**src/rtl/ast_tensor_driver_sv_if.sv**
```systemverilog
// Bundle between the tensor job driver and its neighbours: the host command
// port, the input element stream, the result stream, job status and the
// accelerator load/start/read port.
//  master : the driver side (drives cmd_ready, in_ready, out_*, job_*, t_* controls)
//  slave  : the environment side (host, consumer and accelerator)
interface ast_tensor_driver_sv_if #(
  parameter int unsigned DATAWIDTH = 14,
  parameter int unsigned SIZE      = 4
);
  localparam int unsigned DIMW = $clog2(SIZE) + 1;

  // host command
  logic                 cmd_valid;
  logic                 cmd_ready;
  logic [DIMW-1:0]      cmd_q;
  logic [DIMW-1:0]      cmd_r;
  logic [DIMW-1:0]      cmd_k;
  logic                 cmd_bias;
  logic                 cmd_relu;
  // input element stream
  logic                 in_valid;
  logic [DATAWIDTH-1:0] in_data;
  logic                 in_ready;
  // result stream
  logic                 out_valid;
  logic [DATAWIDTH-1:0] out_data;
  logic                 out_last;
  logic                 out_ready;
  // job status
  logic                 job_done;
  logic                 job_err;
  // accelerator port
  logic [DATAWIDTH-1:0] t_data_in;
  logic                 t_wen;
  logic [1:0]           t_set;
  logic [DIMW-1:0]      t_depth;
  logic [DIMW-1:0]      t_width;
  logic                 t_relu;
  logic                 t_start;
  logic                 t_ren;
  logic [DATAWIDTH-1:0] t_data_out;
  logic                 t_busy;
  logic                 t_done;

  modport master (
    input  cmd_valid, cmd_q, cmd_r, cmd_k, cmd_bias, cmd_relu,
    input  in_valid, in_data, out_ready,
    input  t_data_out, t_busy, t_done,
    output cmd_ready, in_ready, out_valid, out_data, out_last,
    output job_done, job_err,
    output t_data_in, t_wen, t_set, t_depth, t_width, t_relu, t_start, t_ren
  );

  modport slave (
    output cmd_valid, cmd_q, cmd_r, cmd_k, cmd_bias, cmd_relu,
    output in_valid, in_data, out_ready,
    output t_data_out, t_busy, t_done,
    input  cmd_ready, in_ready, out_valid, out_data, out_last,
    input  job_done, job_err,
    input  t_data_in, t_wen, t_set, t_depth, t_width, t_relu, t_start, t_ren
  );
endinterface

```
**src/rtl/ast_tensor_driver_sv.sv**
```systemverilog
// Host-side initiator for the tensor systolic accelerator. Accepts one
// A*B(+W) job, streams A, B and optional W into the accelerator load port,
// pulses start, waits for done, then drains Q*K results onto a valid/ready
// output stream.
//  clk, reset : clock, synchronous active-high reset
//  bus        : master view of ast_tensor_driver_sv_if (command, input stream,
//               result stream, job status, accelerator port)
// All outputs are registered except t_ren, which must pop the accelerator
// result head in the same cycle the output register frees up.
module ast_tensor_driver_sv #(
  parameter int unsigned DATAWIDTH = 14,
  parameter int unsigned SIZE      = 4,
  parameter int unsigned TIMEOUT   = 1024
) (
  input  logic                   clk,
  input  logic                   reset,
  ast_tensor_driver_sv_if.master bus
);
  localparam int unsigned DIMW = $clog2(SIZE) + 1;
  localparam int unsigned CNTW = 2 * DIMW;
  localparam int unsigned TMRW = $clog2(TIMEOUT + 1);

  typedef enum logic [3:0] {
    S_IDLE, S_LOAD_A, S_LOAD_B, S_LOAD_W, S_START, S_WAIT, S_SETTLE, S_READ, S_FIN
  } state_e;

  state_e               state_q;
  logic [DIMW-1:0]      q_q, r_q, k_q;
  logic                 bias_q;
  logic [CNTW-1:0]      cnt_q;
  logic [TMRW-1:0]      tmr_q;
  logic                 cmd_ready_q, in_ready_q;
  logic                 out_valid_q, out_last_q;
  logic [DATAWIDTH-1:0] out_data_q;
  logic                 job_done_q, job_err_q;
  logic [DATAWIDTH-1:0] t_data_in_q;
  logic                 t_wen_q, t_relu_q, t_start_q;
  logic [1:0]           t_set_q;
  logic [DIMW-1:0]      t_depth_q, t_width_q;

  // Per-phase accelerator load parameters for the current LOAD state
  logic [1:0]      ph_set_d;
  logic [DIMW-1:0] ph_depth_d, ph_width_d;
  logic [CNTW-1:0] ph_total_d;

  always_comb begin
    ph_set_d   = 2'd0;
    ph_depth_d = r_q;
    ph_width_d = q_q;
    case (state_q)
      S_LOAD_B: begin ph_set_d = 2'd1; ph_depth_d = k_q; ph_width_d = r_q; end
      S_LOAD_W: begin ph_set_d = 2'd3; ph_depth_d = k_q; ph_width_d = q_q; end
      default:  ;
    endcase
    ph_total_d = CNTW'(ph_depth_d) * CNTW'(ph_width_d);
  end

  logic [CNTW-1:0] rd_total_c;
  logic            dims_ok_c, in_fire_c, out_fire_c, t_ren_c;

  assign rd_total_c = CNTW'(q_q) * CNTW'(k_q);
  assign dims_ok_c  = (bus.cmd_q != '0) && (bus.cmd_q <= DIMW'(SIZE)) &&
                      (bus.cmd_r != '0) && (bus.cmd_r <= DIMW'(SIZE)) &&
                      (bus.cmd_k != '0) && (bus.cmd_k <= DIMW'(SIZE));
  assign in_fire_c  = bus.in_valid & in_ready_q;
  assign out_fire_c = out_valid_q & bus.out_ready;
  // Pop a result whenever the 1-entry output register is empty or draining
  assign t_ren_c    = (state_q == S_READ) && (cnt_q != rd_total_c) &&
                      (!out_valid_q || bus.out_ready);

  always_ff @(posedge clk) begin
    if (reset) begin
      state_q     <= S_IDLE;
      q_q         <= '0;
      r_q         <= '0;
      k_q         <= '0;
      bias_q      <= 1'b0;
      cnt_q       <= '0;
      tmr_q       <= '0;
      cmd_ready_q <= 1'b0;
      in_ready_q  <= 1'b0;
      out_valid_q <= 1'b0;
      out_last_q  <= 1'b0;
      out_data_q  <= '0;
      job_done_q  <= 1'b0;
      job_err_q   <= 1'b0;
      t_data_in_q <= '0;
      t_wen_q     <= 1'b0;
      t_relu_q    <= 1'b0;
      t_start_q   <= 1'b0;
      t_set_q     <= '0;
      t_depth_q   <= '0;
      t_width_q   <= '0;
    end else begin
      t_wen_q    <= 1'b0;
      t_start_q  <= 1'b0;
      job_done_q <= 1'b0;

      // Accepted element is written one cycle later with its phase descriptor
      if (in_fire_c) begin
        t_wen_q     <= 1'b1;
        t_data_in_q <= bus.in_data;
        t_set_q     <= ph_set_d;
        t_depth_q   <= ph_depth_d;
        t_width_q   <= ph_width_d;
      end

      // Output register: refill on pop, otherwise empty on handshake
      if (t_ren_c) begin
        out_valid_q <= 1'b1;
        out_data_q  <= bus.t_data_out;
        out_last_q  <= (cnt_q == rd_total_c - CNTW'(1));
      end else if (out_fire_c) begin
        out_valid_q <= 1'b0;
        out_last_q  <= 1'b0;
      end

      case (state_q)
        S_IDLE: begin
          cmd_ready_q <= 1'b1;
          if (bus.cmd_valid && cmd_ready_q) begin
            job_err_q <= 1'b0;
            cnt_q     <= '0;
            if (!dims_ok_c) begin
              job_err_q  <= 1'b1;
              job_done_q <= 1'b1;
            end else begin
              q_q         <= bus.cmd_q;
              r_q         <= bus.cmd_r;
              k_q         <= bus.cmd_k;
              bias_q      <= bus.cmd_bias;
              t_relu_q    <= bus.cmd_relu;
              cmd_ready_q <= 1'b0;
              in_ready_q  <= 1'b1;
              state_q     <= S_LOAD_A;
            end
          end
        end
        S_LOAD_A, S_LOAD_B, S_LOAD_W: begin
          if (in_fire_c) begin
            if (cnt_q == ph_total_d - CNTW'(1)) begin
              cnt_q <= '0;
              if (state_q == S_LOAD_A) begin
                state_q <= S_LOAD_B;
              end else if (state_q == S_LOAD_B && bias_q) begin
                state_q <= S_LOAD_W;
              end else begin
                in_ready_q <= 1'b0;
                state_q    <= S_START;
              end
            end else begin
              cnt_q <= cnt_q + CNTW'(1);
            end
          end
        end
        // Hold off until the last write has retired and the array is idle
        S_START: begin
          if (!t_wen_q && !bus.t_busy) begin
            t_start_q <= 1'b1;
            tmr_q     <= '0;
            state_q   <= S_WAIT;
          end
        end
        S_WAIT: begin
          if (bus.t_done) begin
            state_q <= S_SETTLE;
          end else if (tmr_q == TMRW'(TIMEOUT - 1)) begin
            job_err_q   <= 1'b1;
            job_done_q  <= 1'b1;
            cmd_ready_q <= 1'b1;
            state_q     <= S_IDLE;
          end else begin
            tmr_q <= tmr_q + TMRW'(1);
          end
        end
        // One idle cycle lets the result FIFOs parallel-load
        S_SETTLE: begin
          cnt_q   <= '0;
          state_q <= S_READ;
        end
        S_READ: begin
          if (t_ren_c) cnt_q <= cnt_q + CNTW'(1);
          if (out_fire_c && out_last_q) begin
            job_done_q <= 1'b1;
            state_q    <= S_FIN;
          end
        end
        S_FIN: begin
          cmd_ready_q <= 1'b1;
          state_q     <= S_IDLE;
        end
        default: state_q <= S_IDLE;
      endcase
    end
  end

  assign bus.cmd_ready = cmd_ready_q;
  assign bus.in_ready  = in_ready_q;
  assign bus.out_valid = out_valid_q;
  assign bus.out_data  = out_data_q;
  assign bus.out_last  = out_last_q;
  assign bus.job_done  = job_done_q;
  assign bus.job_err   = job_err_q;
  assign bus.t_data_in = t_data_in_q;
  assign bus.t_wen     = t_wen_q;
  assign bus.t_set     = t_set_q;
  assign bus.t_depth   = t_depth_q;
  assign bus.t_width   = t_width_q;
  assign bus.t_relu    = t_relu_q;
  assign bus.t_start   = t_start_q;
  assign bus.t_ren     = t_ren_c;
endmodule

```
**src/flat_wrapper.sv**
```systemverilog
// flat-port wrapper written by rule: the top's interface ports become plain ports
module ast_tensor_driver_sv_flat 
#(
  parameter int unsigned DATAWIDTH = 14,
  parameter int unsigned SIZE      = 4,
  parameter int unsigned TIMEOUT   = 1024
)
  (clk, reset, bus_cmd_valid, bus_cmd_q, bus_cmd_r, bus_cmd_k, bus_cmd_bias, bus_cmd_relu, bus_in_valid, bus_in_data, bus_out_ready, bus_t_data_out, bus_t_busy, bus_t_done, bus_cmd_ready, bus_in_ready, bus_out_valid, bus_out_data, bus_out_last, bus_job_done, bus_job_err, bus_t_data_in, bus_t_wen, bus_t_set, bus_t_depth, bus_t_width, bus_t_relu, bus_t_start, bus_t_ren);
  ast_tensor_driver_sv_if #(.DATAWIDTH(DATAWIDTH), .SIZE(SIZE)) bus_i ();
  input  logic clk;
  input  logic reset;
  input wire logic [$bits(bus_i.cmd_valid)-1:0] bus_cmd_valid;
  input wire logic [$bits(bus_i.cmd_q)-1:0] bus_cmd_q;
  input wire logic [$bits(bus_i.cmd_r)-1:0] bus_cmd_r;
  input wire logic [$bits(bus_i.cmd_k)-1:0] bus_cmd_k;
  input wire logic [$bits(bus_i.cmd_bias)-1:0] bus_cmd_bias;
  input wire logic [$bits(bus_i.cmd_relu)-1:0] bus_cmd_relu;
  input wire logic [$bits(bus_i.in_valid)-1:0] bus_in_valid;
  input wire logic [$bits(bus_i.in_data)-1:0] bus_in_data;
  input wire logic [$bits(bus_i.out_ready)-1:0] bus_out_ready;
  input wire logic [$bits(bus_i.t_data_out)-1:0] bus_t_data_out;
  input wire logic [$bits(bus_i.t_busy)-1:0] bus_t_busy;
  input wire logic [$bits(bus_i.t_done)-1:0] bus_t_done;
  output wire logic [$bits(bus_i.cmd_ready)-1:0] bus_cmd_ready;
  output wire logic [$bits(bus_i.in_ready)-1:0] bus_in_ready;
  output wire logic [$bits(bus_i.out_valid)-1:0] bus_out_valid;
  output wire logic [$bits(bus_i.out_data)-1:0] bus_out_data;
  output wire logic [$bits(bus_i.out_last)-1:0] bus_out_last;
  output wire logic [$bits(bus_i.job_done)-1:0] bus_job_done;
  output wire logic [$bits(bus_i.job_err)-1:0] bus_job_err;
  output wire logic [$bits(bus_i.t_data_in)-1:0] bus_t_data_in;
  output wire logic [$bits(bus_i.t_wen)-1:0] bus_t_wen;
  output wire logic [$bits(bus_i.t_set)-1:0] bus_t_set;
  output wire logic [$bits(bus_i.t_depth)-1:0] bus_t_depth;
  output wire logic [$bits(bus_i.t_width)-1:0] bus_t_width;
  output wire logic [$bits(bus_i.t_relu)-1:0] bus_t_relu;
  output wire logic [$bits(bus_i.t_start)-1:0] bus_t_start;
  output wire logic [$bits(bus_i.t_ren)-1:0] bus_t_ren;
  assign bus_i.cmd_valid = bus_cmd_valid;
  assign bus_i.cmd_q = bus_cmd_q;
  assign bus_i.cmd_r = bus_cmd_r;
  assign bus_i.cmd_k = bus_cmd_k;
  assign bus_i.cmd_bias = bus_cmd_bias;
  assign bus_i.cmd_relu = bus_cmd_relu;
  assign bus_i.in_valid = bus_in_valid;
  assign bus_i.in_data = bus_in_data;
  assign bus_i.out_ready = bus_out_ready;
  assign bus_i.t_data_out = bus_t_data_out;
  assign bus_i.t_busy = bus_t_busy;
  assign bus_i.t_done = bus_t_done;
  assign bus_cmd_ready = bus_i.cmd_ready;
  assign bus_in_ready = bus_i.in_ready;
  assign bus_out_valid = bus_i.out_valid;
  assign bus_out_data = bus_i.out_data;
  assign bus_out_last = bus_i.out_last;
  assign bus_job_done = bus_i.job_done;
  assign bus_job_err = bus_i.job_err;
  assign bus_t_data_in = bus_i.t_data_in;
  assign bus_t_wen = bus_i.t_wen;
  assign bus_t_set = bus_i.t_set;
  assign bus_t_depth = bus_i.t_depth;
  assign bus_t_width = bus_i.t_width;
  assign bus_t_relu = bus_i.t_relu;
  assign bus_t_start = bus_i.t_start;
  assign bus_t_ren = bus_i.t_ren;
  ast_tensor_driver_sv #(.DATAWIDTH(DATAWIDTH), .SIZE(SIZE), .TIMEOUT(TIMEOUT)) u_core (.clk(clk), .reset(reset), .bus(bus_i));
endmodule
```
**config.mk**
```make
export PLATFORM = asap7
export DESIGN_NAME = ast_tensor_driver_sv_flat
export DESIGN_NICKNAME = d
export VERILOG_FILES = /design/src/rtl/ast_tensor_driver_sv_if.sv /design/src/rtl/ast_tensor_driver_sv.sv /design/src/flat_wrapper.sv
export SDC_FILE = /design/constraint.sdc
export NUM_CORES = 1
export LEC_CHECK = 0
export BUFFER_PORTS_ARGS = -buffer_cell BUFx2_ASAP7_75t_R
export CAP_MARGIN = 20
export CORE_MARGIN = 1
export CORE_UTILIZATION = 36
export CORNER = WC
export DETAILED_ROUTE_END_ITERATION = 12
export GPL_TIMING_DRIVEN = 0
export PLACE_DENSITY = 0.55
export RECOVER_POWER = 25
export SYNTH_ARGS = -nofsm -noshare
export SYNTH_HDL_FRONTEND = slang
export SYNTH_SLANG_ARGS = --single-unit
```
**constraint.sdc**
```tcl
# times in ps, capacitances in fF
create_clock -name clk -period 1260 [get_ports clk]
set_input_delay 126 -clock clk [delete_from_list [all_inputs] [get_ports clk]]
set_output_delay 126 -clock clk [all_outputs]
set_load 5 [all_outputs]
```
==> impl_metrics.toml, run 1 <==
[setup_path]
regToRegStartpoint = "u_core.state_q[1]"
worstPathCellList = "BUFx2, XOR2x2, OR5x1, INVx1, FAx1, OA21x2, OR3x1, XNOR2x1, AND4x1, AND3x1, OR3x1, INVx1, BUFx3, BUFx2"
endpoint_kind = "output pin"
endpoint = "bus_t_ren"
worst-path-max-fanout = 10
crit_cells = 14
crit_family = "simple AND/OR/NAND/NOR gates"
worstPathArrival_ps = 881
slowest_stage = "DFFHQNx1"
critPathLaunchType = "flop"
critPathBufInv = 5
crit_type = "flop to output pin"
crit_required_ps = 1134
r2r_slack_ps = 254
cp_slowest_stage_delay_ps = 91
reg2reg_to = "u_core.cnt_q[4]"
worst_r2r_path_depth = 18
crit_start = "u_core.q_q[2]"

[logic_synthesis]
yosys_warnings = 1
yosysSeqAreaShare_pct = 29.65
syn_area_um2 = 74.75
synth_cell_types = 44
async_reset_ff_share_pct = 0
syn_nets = 678
syn_area_per_cell_um2 = 0.1190
ys_ff_latch = 76
syn-instance-count = 628
synth_ff_type = "DFFHQNx1"

[detailed_routing]
routed_wirelength_um = 1662
initialDrtViolationCount = 118
via_count = 5698
first_pass_iters = 3
wl_per_cell_um = 1.979
route.detailed.drc = 0
ant_nets = 0
viasPerCell = 6.783

[placement]
dp.cells = 824
portBuffers = 90
dp_hpwl_um = 1322
gp_congestion = 0.5782

[sta]
fin_crit_ps = 1007
max_slew_margin_pct = 61.35
hold_ws_ps = 59.15
grt_setup_unrepaired = "no"
drv_slew = 0
skew_ps = 6.421
finalSetupViolations = 0
fmaxAchievable_mhz = 993.4
fin_crit_sh_pct = 79.89
tightest_slew_ps = 123.7
finalHoldViolCount = 0
tns_ps = 0

[cts]
clkSinkCount = 76
hold_buffers = 0
clock_path_buffers = 2
clock_latency_ps = 95
cts_tree = "done"
cts_root_buffer = "BUFx4"
post_cts.repair.setup_buffers = 0
htree_levels = 3
cts_resized = 0
clk_pin_slew_ps = 40
cts_made_buffers = 9

[final_layout]
diodes = 0
final_layout_size_suffix_gt1_share_pct = 48.09
finalNetCount = 779
synthToLayoutAreaGrowth_pct = 15.90
finalNonFillerCells = 840

[min_path]
min-delay-start = "bus_t_busy"
hold_class = "input pin to flop"

[power]
powerDensity_nw_per_um2 = 1409
p_leak_nw = 1332
vdd_ir_drop_max_v = 0.0005331

[global_route]
grt_pass1_vias = 5337
grt_pass1_wl_um = 2626
grt_max_degree = 14
grt.total_usage_pct = 7.618
grt_overflow = 0

[floorplanning]
num_rows = 53
die_w_um = 16.41
io_pins = 92
start_util_pct = 36.37
dieArea_um2 = 269.3
dieHeight_um = 16.41
core-area_um2 = 205.5

[job]
drv_cap = 0

[outcome]
outcome = "finished clean"
cell usage after synthesis (2+ instances only):
cell	number	share of area, %
AND2x2	13	1.5
AND3x1	25	2.9
AND4x1	10	1.4
AO211x2	2	0.62
AO21x1	51	6.0
AO221x1	2	0.39
AO31x2	3	0.94
AO32x1	5	0.78
AOI211x1	5	1.2
AOI21x1	13	2.0
BUFx12f	2	0.70
BUFx2	77	7.5
BUFx3	6	0.70
BUFx4f	2	0.31
DFFHQNx1	76	30
FAx1	4	1.1
INVx1	80	4.7
NAND2x1	28	3.3
NAND2x2	2	0.39
NAND3x1	2	0.43
NOR2x1	15	1.8
OA211x2	58	9.1
OA21x2	18	2.5
OA31x2	3	0.88
OAI21x1	10	1.6
OR2x2	27	3.2
OR3x1	31	3.6
OR4x1	11	1.5
OR5x1	5	0.78
XNOR2x1	5	1.2
XNOR2x2	13	2.8
XOR2x2	12	2.6
worst register-to-register path: stages, from the launching register on:
cell and delay, ps:
DFFHQNx1 81, BUFx2 55, INVx4 32, BUFx2 56
AND2x2 53, AOI21x1 39, NAND2x1 35, XNOR2x2 62
FAx1 106, INVx1 31, FAx1 57, FAx1 51
XNOR2x2 67, XNOR2x1 35, XNOR2x1 35, NAND3x1 38
OA21x2 56, OA21x2 52, AND3x1 42
power by group:
group / switching, mW / internal (mW) / total, mW
logic: 0.00857 / 0.00816 / 0.0178
clock network: 0.0207 / 0.0255 / 0.0463
registers: 0.000450 / 0.0573 / 0.0580
registers in the layout, indices dropped and copies added (netlist names), 2 cells and up:
register,count
u_core.bus.t_data_in,14
u_core.bus.t_set,2
u_core.bus.out_data,14
u_core.r_q,3
u_core.cnt_q,6
u_core.q_q,3
u_core.state_q,4
u_core.bus.t_depth,3
u_core.k_q,3
u_core.bus.t_width,3
u_core.tmr_q,11
worst min path at each step:
| stage | slack [ps] | to | depth (start not counted) |
|---|---|---|---|
| finish | 59 | u_core.bus.t_start | 3 |
| global route | 51 | u_core.bus.t_start | 3 |
| CTS | 55 | u_core.bus.t_start | 3 |
| detailed placement | 81 | u_core.tmr_q[10] | 1 |
| global placement | 80 | u_core.tmr_q[10] | 1 |
| floorplan | 76 | u_core.tmr_q[10] | 1 |
cells in the final DEF, fill, tap and decap left out, drive strengths merged, types with 11 or more instances in the layout:
cell type    n
AND2        14
AND3        25
AO21        51
AOI21       13
BUF        192
DFFHQN      76
INV         83
NAND2       30
NOR2        16
OA21        18
OA211       58
OR2         27
OR3         32
OR4         11
XNOR2       18
XOR2        12
logic make-up (layout without fill, tap and decap cells):
logic type / Yosys count / after routing / synth area share, %
adders and majority gates: 5 / 5 / 1.268
and+or+nand+nor: 173 / 173 / 21.47
xor gates and xnor gates: 30 / 30 / 6.534
buffers and inverters: 169 / 275 / 14.22
AOI/OAI and AO/OA: 175 / 175 / 26.86
DFF: 76 / 76 / 29.65
through the flow:
step / area (um^2) / util, % / power [mW] / worst slack, ps
3_3_place_gp: 84.40 / 41.06 / 0.07810 / 275.5
4_1_cts: 86.66 / 42.16 / 0.1231 / 244.9
2_1_floorplan: 74.75 / - / 0.07370 / 344.6
6_report: 86.63 / 42.15 / 0.1221 / 253.4
3_5_place_dp: 84.40 / 41.06 / 0.07818 / 276.7
5_1_grt: 86.63 / 42.15 / 0.1257 / 207.9
area by class of cell:
class	count	area (um^2)
tap	106	3.091
clock buffer	14	2.041
timing repair buffer	90	6.561
clock inverter	2	0.2187
buffer	88	7.013
fill	1050	118.9
inverter	81	3.587
sequential	76	22.16
multi-input combinational	383	41.96
layer usage:
metal	wire (um)	vias to the layer above	global-route usage [%]
M1	-	2295	-
M2	720	3067	18.56
M3	748	296	14.34
M4	148	40	2.053
M5	44	0	2.313
M6	0	0	0
M7	0	-	0
Note: power is estimated with default switching activity, not from simulation.
==> run 2: changes to the inputs <==
clock period = 1040 ps   (was 1260 ps; I/O delays follow)
==> impl_metrics.toml, run 2 (same netlist as run 1, synthesis figures left out) <==
[outcome]
outcome = "finished clean"

[global_route]
grt_max_degree = 14
grt_pass1_vias = 5337
grt-busiest-layer = "M2"
use_m2_pct = 18.56
grt_pass1_wl_um = 2626
grtUsagem4_pct = 2.053
grt_overflow = 0
grt.total_usage_pct = 7.618
grt_util_m3_pct = 14.34

[cts]
clk_pin_slew_ps = 40
post_cts.repair.setup_buffers = 0
cts_resized = 0
clock_latency_ps = 95
cts_tree = "done"
clock_path_buffers = 2
clkSinkCount = 76
cts_root_buffer = "BUFx4"
cts_made_buffers = 9
hold_buffers = 0
htree_levels = 3

[setup_path]
reg2reg_to = "u_core.cnt_q[4]"
crit_type = "flop to flop"
crit_required_ps = 1113
endpoint_kind = "flop"
endpoint = "u_core.cnt_q[4]"
worstPathArrival_ps = 1060
worst-path-max-fanout = 8
crit_start = "u_core.state_q[2]"
critPathLaunchType = "flop"
regToRegStartpoint = "u_core.state_q[2]"
r2r_slack_ps = 53
worst_r2r_path_depth = 16

[detailed_routing]
via_count = 5708
viasPerCell = 6.795
wl_m2_um = 718
wl_per_cell_um = 1.979
dr_wl_m3_um = 748
routed_wirelength_um = 1662
initialDrtViolationCount = 118
first_pass_iters = 3
ant_nets = 0
route.detailed.drc = 0
m4RoutedLength_um = 150

[final_layout]
final_cell_mix = "BUFx2, INVx1, DFFHQNx1, OA211x2, AO21x1"
final_common_cell = "BUFx2"
diodes = 0
synthToLayoutAreaGrowth_pct = 15.93
finalNonFillerCells = 840
fillerInstances = 1050
final_layout_size_suffix_gt1_share_pct = 48.09
finalNetCount = 779

[power]
powerDensity_nw_per_um2 = 1704
p_leak_nw = 1334
p_total_mw = 0.1476
vdd_ir_drop_max_v = 0.0006453

[sta]
tns_ps = 0
fin_crit_sh_pct = 94.92
finalSetupViolations = 0
fmaxAchievable_mhz = 1013
drv_slew = 0
skew_ps = 6.421
tightest_slew_ps = 123.7
finalHoldViolCount = 0
fin_crit_ps = 987.2
grt_setup_unrepaired = "no"
max_slew_margin_pct = 61.35

[placement]
dp.cells = 824
portBuffers = 90
dp_hpwl_um = 1322
gp_congestion = 0.5782

[floorplanning]
dieHeight_um = 16.41
core-area_um2 = 205.5
die_w_um = 16.41
io_pins = 92
dieArea_um2 = 269.3
start_util_pct = 36.37
num_rows = 53

[job]
drv_cap = 0

[min_path]
hold_class = "input pin to flop"
min-delay-start = "bus_t_busy"
run 2: cell types whose count changed in the layout (fill, tap and decap cells not counted):
cell   before  now
BUFx2     170  168
BUFx3       4    6
run 2: critical path, cell delays in order, from the launching register on:
cell and delay, ps:
DFFHQNx1 114, INVx1 65, OR4x1 79, AND2x2 51
NAND2x1 23, XNOR2x2 62, FAx1 106, INVx1 31
FAx1 57, FAx1 51, XNOR2x2 67, XNOR2x1 35
XNOR2x1 35, NAND3x1 38, OA21x2 56, OA21x2 52
AND3x1 41
run 2: per-layer routing:
layer | share of wire (%) | vias to the layer above
M7 | 0 | -
M5 | 2.6 | 0
M3 | 45 | 300
M1 | - | 2295
M6 | 0 | 0
M2 | 43 | 3073
M4 | 9.0 | 40
run 2: where the power goes:
part	switching [mW]	total, mW	internal [mW]
registers	0.000545	0.0702	0.0695
clock network	0.0251	0.0561	0.0309
logic	0.0104	0.0214	0.00988
run 2: metrics by stage:
step	instance area [um^2]	utilization, %	hold WS [ps]	setup slack, ps
2_1_floorplan	74.75	-	76.48	124.6
3_3_place_gp	84.40	41.06	79.65	55.46
3_5_place_dp	84.40	41.06	80.96	56.74
4_1_cts	86.66	42.16	32.74	46.88
5_1_grt	86.66	42.16	28.64	13.08
6_report	86.66	42.16	37.15	52.84
run 2: how the worst min path moves through the flow:
stage	end	cells after the start
floorplan	u_core.tmr_q[10]	1
global placement	u_core.tmr_q[10]	1
detailed placement	u_core.tmr_q[10]	1
CTS	u_core.bus.t_start	3
global route	u_core.bus.t_start	3
finish	u_core.bus.t_start	3
run 2: cell type report:
cell class	instances	area, um^2	area share, %
buffer	88	7.042	8.126
clock buffer	14	2.041	2.355
clock inverter	2	0.2187	0.2524
inverter	81	3.587	4.139
multi-input combinational	383	41.96	48.42
sequential	76	22.16	25.57
tap	106	3.091	3.567
timing repair buffer	90	6.561	7.571
==> run 3: changes to the inputs <==
CORE_ASPECT_RATIO = 1.25   (was default)
==> impl_metrics.toml, run 3 (same netlist as run 1, synthesis figures left out) <==
[cts]
clock_latency_ps = 96
cts_made_buffers = 9
cts_tree = "done"
clk_pin_slew_ps = 37
post_cts.repair.setup_buffers = 0
htree_levels = 3
cts_root_buffer = "BUFx4"
cts_resized = 0
hold_buffers = 0
clkSinkCount = 76
clock_path_buffers = 2

[setup_path]
crit_type = "flop to output pin"
crit_required_ps = 936
critPathLaunchType = "flop"
endpoint_kind = "output pin"
worstPathCellList = "BUFx2, XOR2x2, OR5x1, INVx1, FAx1, OA21x2, OR3x1, XNOR2x1, AND4x1, AND3x1, OR3x1, INVx1, BUFx3, BUFx2"
worstPathArrival_ps = 883
worst-path-max-fanout = 10
cp_slowest_stage_delay_ps = 92
slowest_stage = "DFFHQNx1"

[sta]
finalSetupViolations = 0
fin_crit_ps = 987.5
grt_setup_unrepaired = "no"
hold_ws_ps = 40.24
tightest_slew_ps = 124.2
fmaxAchievable_mhz = 1013
max_slew_margin_pct = 61.17
finalHoldViolCount = 0
drv_slew = 0
skew_ps = 8.269
fin_crit_sh_pct = 94.95
tns_ps = 0

[detailed_routing]
route.detailed.drc = 0
first_pass_iters = 2
initialDrtViolationCount = 115
wl_m2_um = 653
viasPerCell = 6.750
wl_per_cell_um = 1.977
via_count = 5751
routed_wirelength_um = 1684
m4RoutedLength_um = 87
ant_nets = 0
dr_wl_m3_um = 870

[floorplanning]
dieArea_um2 = 269.6
core-area_um2 = 204.7
io_pins = 92
num_rows = 59
die_w_um = 14.89
dieHeight_um = 18.11
start_util_pct = 36.51

[power]
vdd_ir_drop_max_v = 0.0006688
p_leak_nw = 1348
powerDensity_nw_per_um2 = 1821

[placement]
placed_cell_area_um2 = 84.75
dp_hpwl_um = 1354
gp_congestion = 0.5453
portBuffers = 90

[final_layout]
synthToLayoutAreaGrowth_pct = 17.14
fillerInstances = 1073
final_cell_mix = "BUFx2, INVx1, DFFHQNx1, OA211x2, AO21x1"
diodes = 0
postLayoutCellArea_um2 = 87.57
final_common_cell = "BUFx2"
final_layout_size_suffix_gt1_share_pct = 48.09
multi_input_area_um2 = 41.96
utilization_pct = 42.77
finalNetCount = 779
regArea_um2 = 22.16

[min_path]
hold_class = "input pin to flop"

[global_route]
grt_max_degree = 14
grt_pass1_vias = 5559
grt_overflow = 0
grt_pass1_wl_um = 2675
grt.total_usage_pct = 7.716

[job]
drv_cap = 0

[outcome]
outcome = "finished clean"
run 3: changes by cell type in the layout (fill, tap and decap cells not counted), sizes merged:
cell / change
BUF: +1
INV: -1
run 3: cell type report:
type	count	share of cell area, %
Buffer	88	8.042
Multi-Input combinational cell	383	47.92
Clock buffer	15	3.097
Inverter	81	4.096
Clock inverter	1	0.1166
Sequential cell	76	25.31
Tap cell	118	3.929
Timing Repair Buffer	90	7.493
run 3: power breakdown:
group | total (mW) | internal (mW) | switching [mW]
clock network | 0.0679 | 0.0423 | 0.0256
logic | 0.0214 | 0.00989 | 0.0105
registers | 0.0702 | 0.0694 | 0.000539
run 3: worst max-delay path, delay by kind of cell, from the launching register on:
family                     cells  cell delay (ps)
buffers and inverters          5              238
and+or+nand+nor                5              296
xor gates and xnor gates       2               84
adders and majority gates      1               37
AOI/OAI and AO/OA              1               37
DFF                            1               92
run 3: final timing paths:
path	depth (start not counted)	end	slack (ps)	startpoint
max	14	bus_t_ren	53	u_core.q_q[2]
min	3	u_core.bus.t_start	40	bus_t_busy
max reg2reg	16	u_core.cnt_q[1]	54	u_core.state_q[2]
min reg2reg	1	u_core.tmr_q[10]	81	u_core.tmr_q[10]
run 3: through the flow:
step | setup slack, ps | power [mW] | instances
6_report | 52.54 | 0.1595 | 852
5_1_grt | 9.054 | 0.1634 | 852
4_1_cts | 51.96 | 0.1604 | 852
3_5_place_dp | 56.83 | 0.09453 | 836
3_3_place_gp | 54.65 | 0.09439 | 836
2_1_floorplan | 124.6 | 0.08905 | 628
run 3: per-layer routing:
metal / GRT usage [%] / share of wire (%)
M2: 16.06 / 39
M3: 16.64 / 52
M4: 1.754 / 5.2
M5: 2.956 / 4.3
M6: 0 / 0
M7: 0 / 0
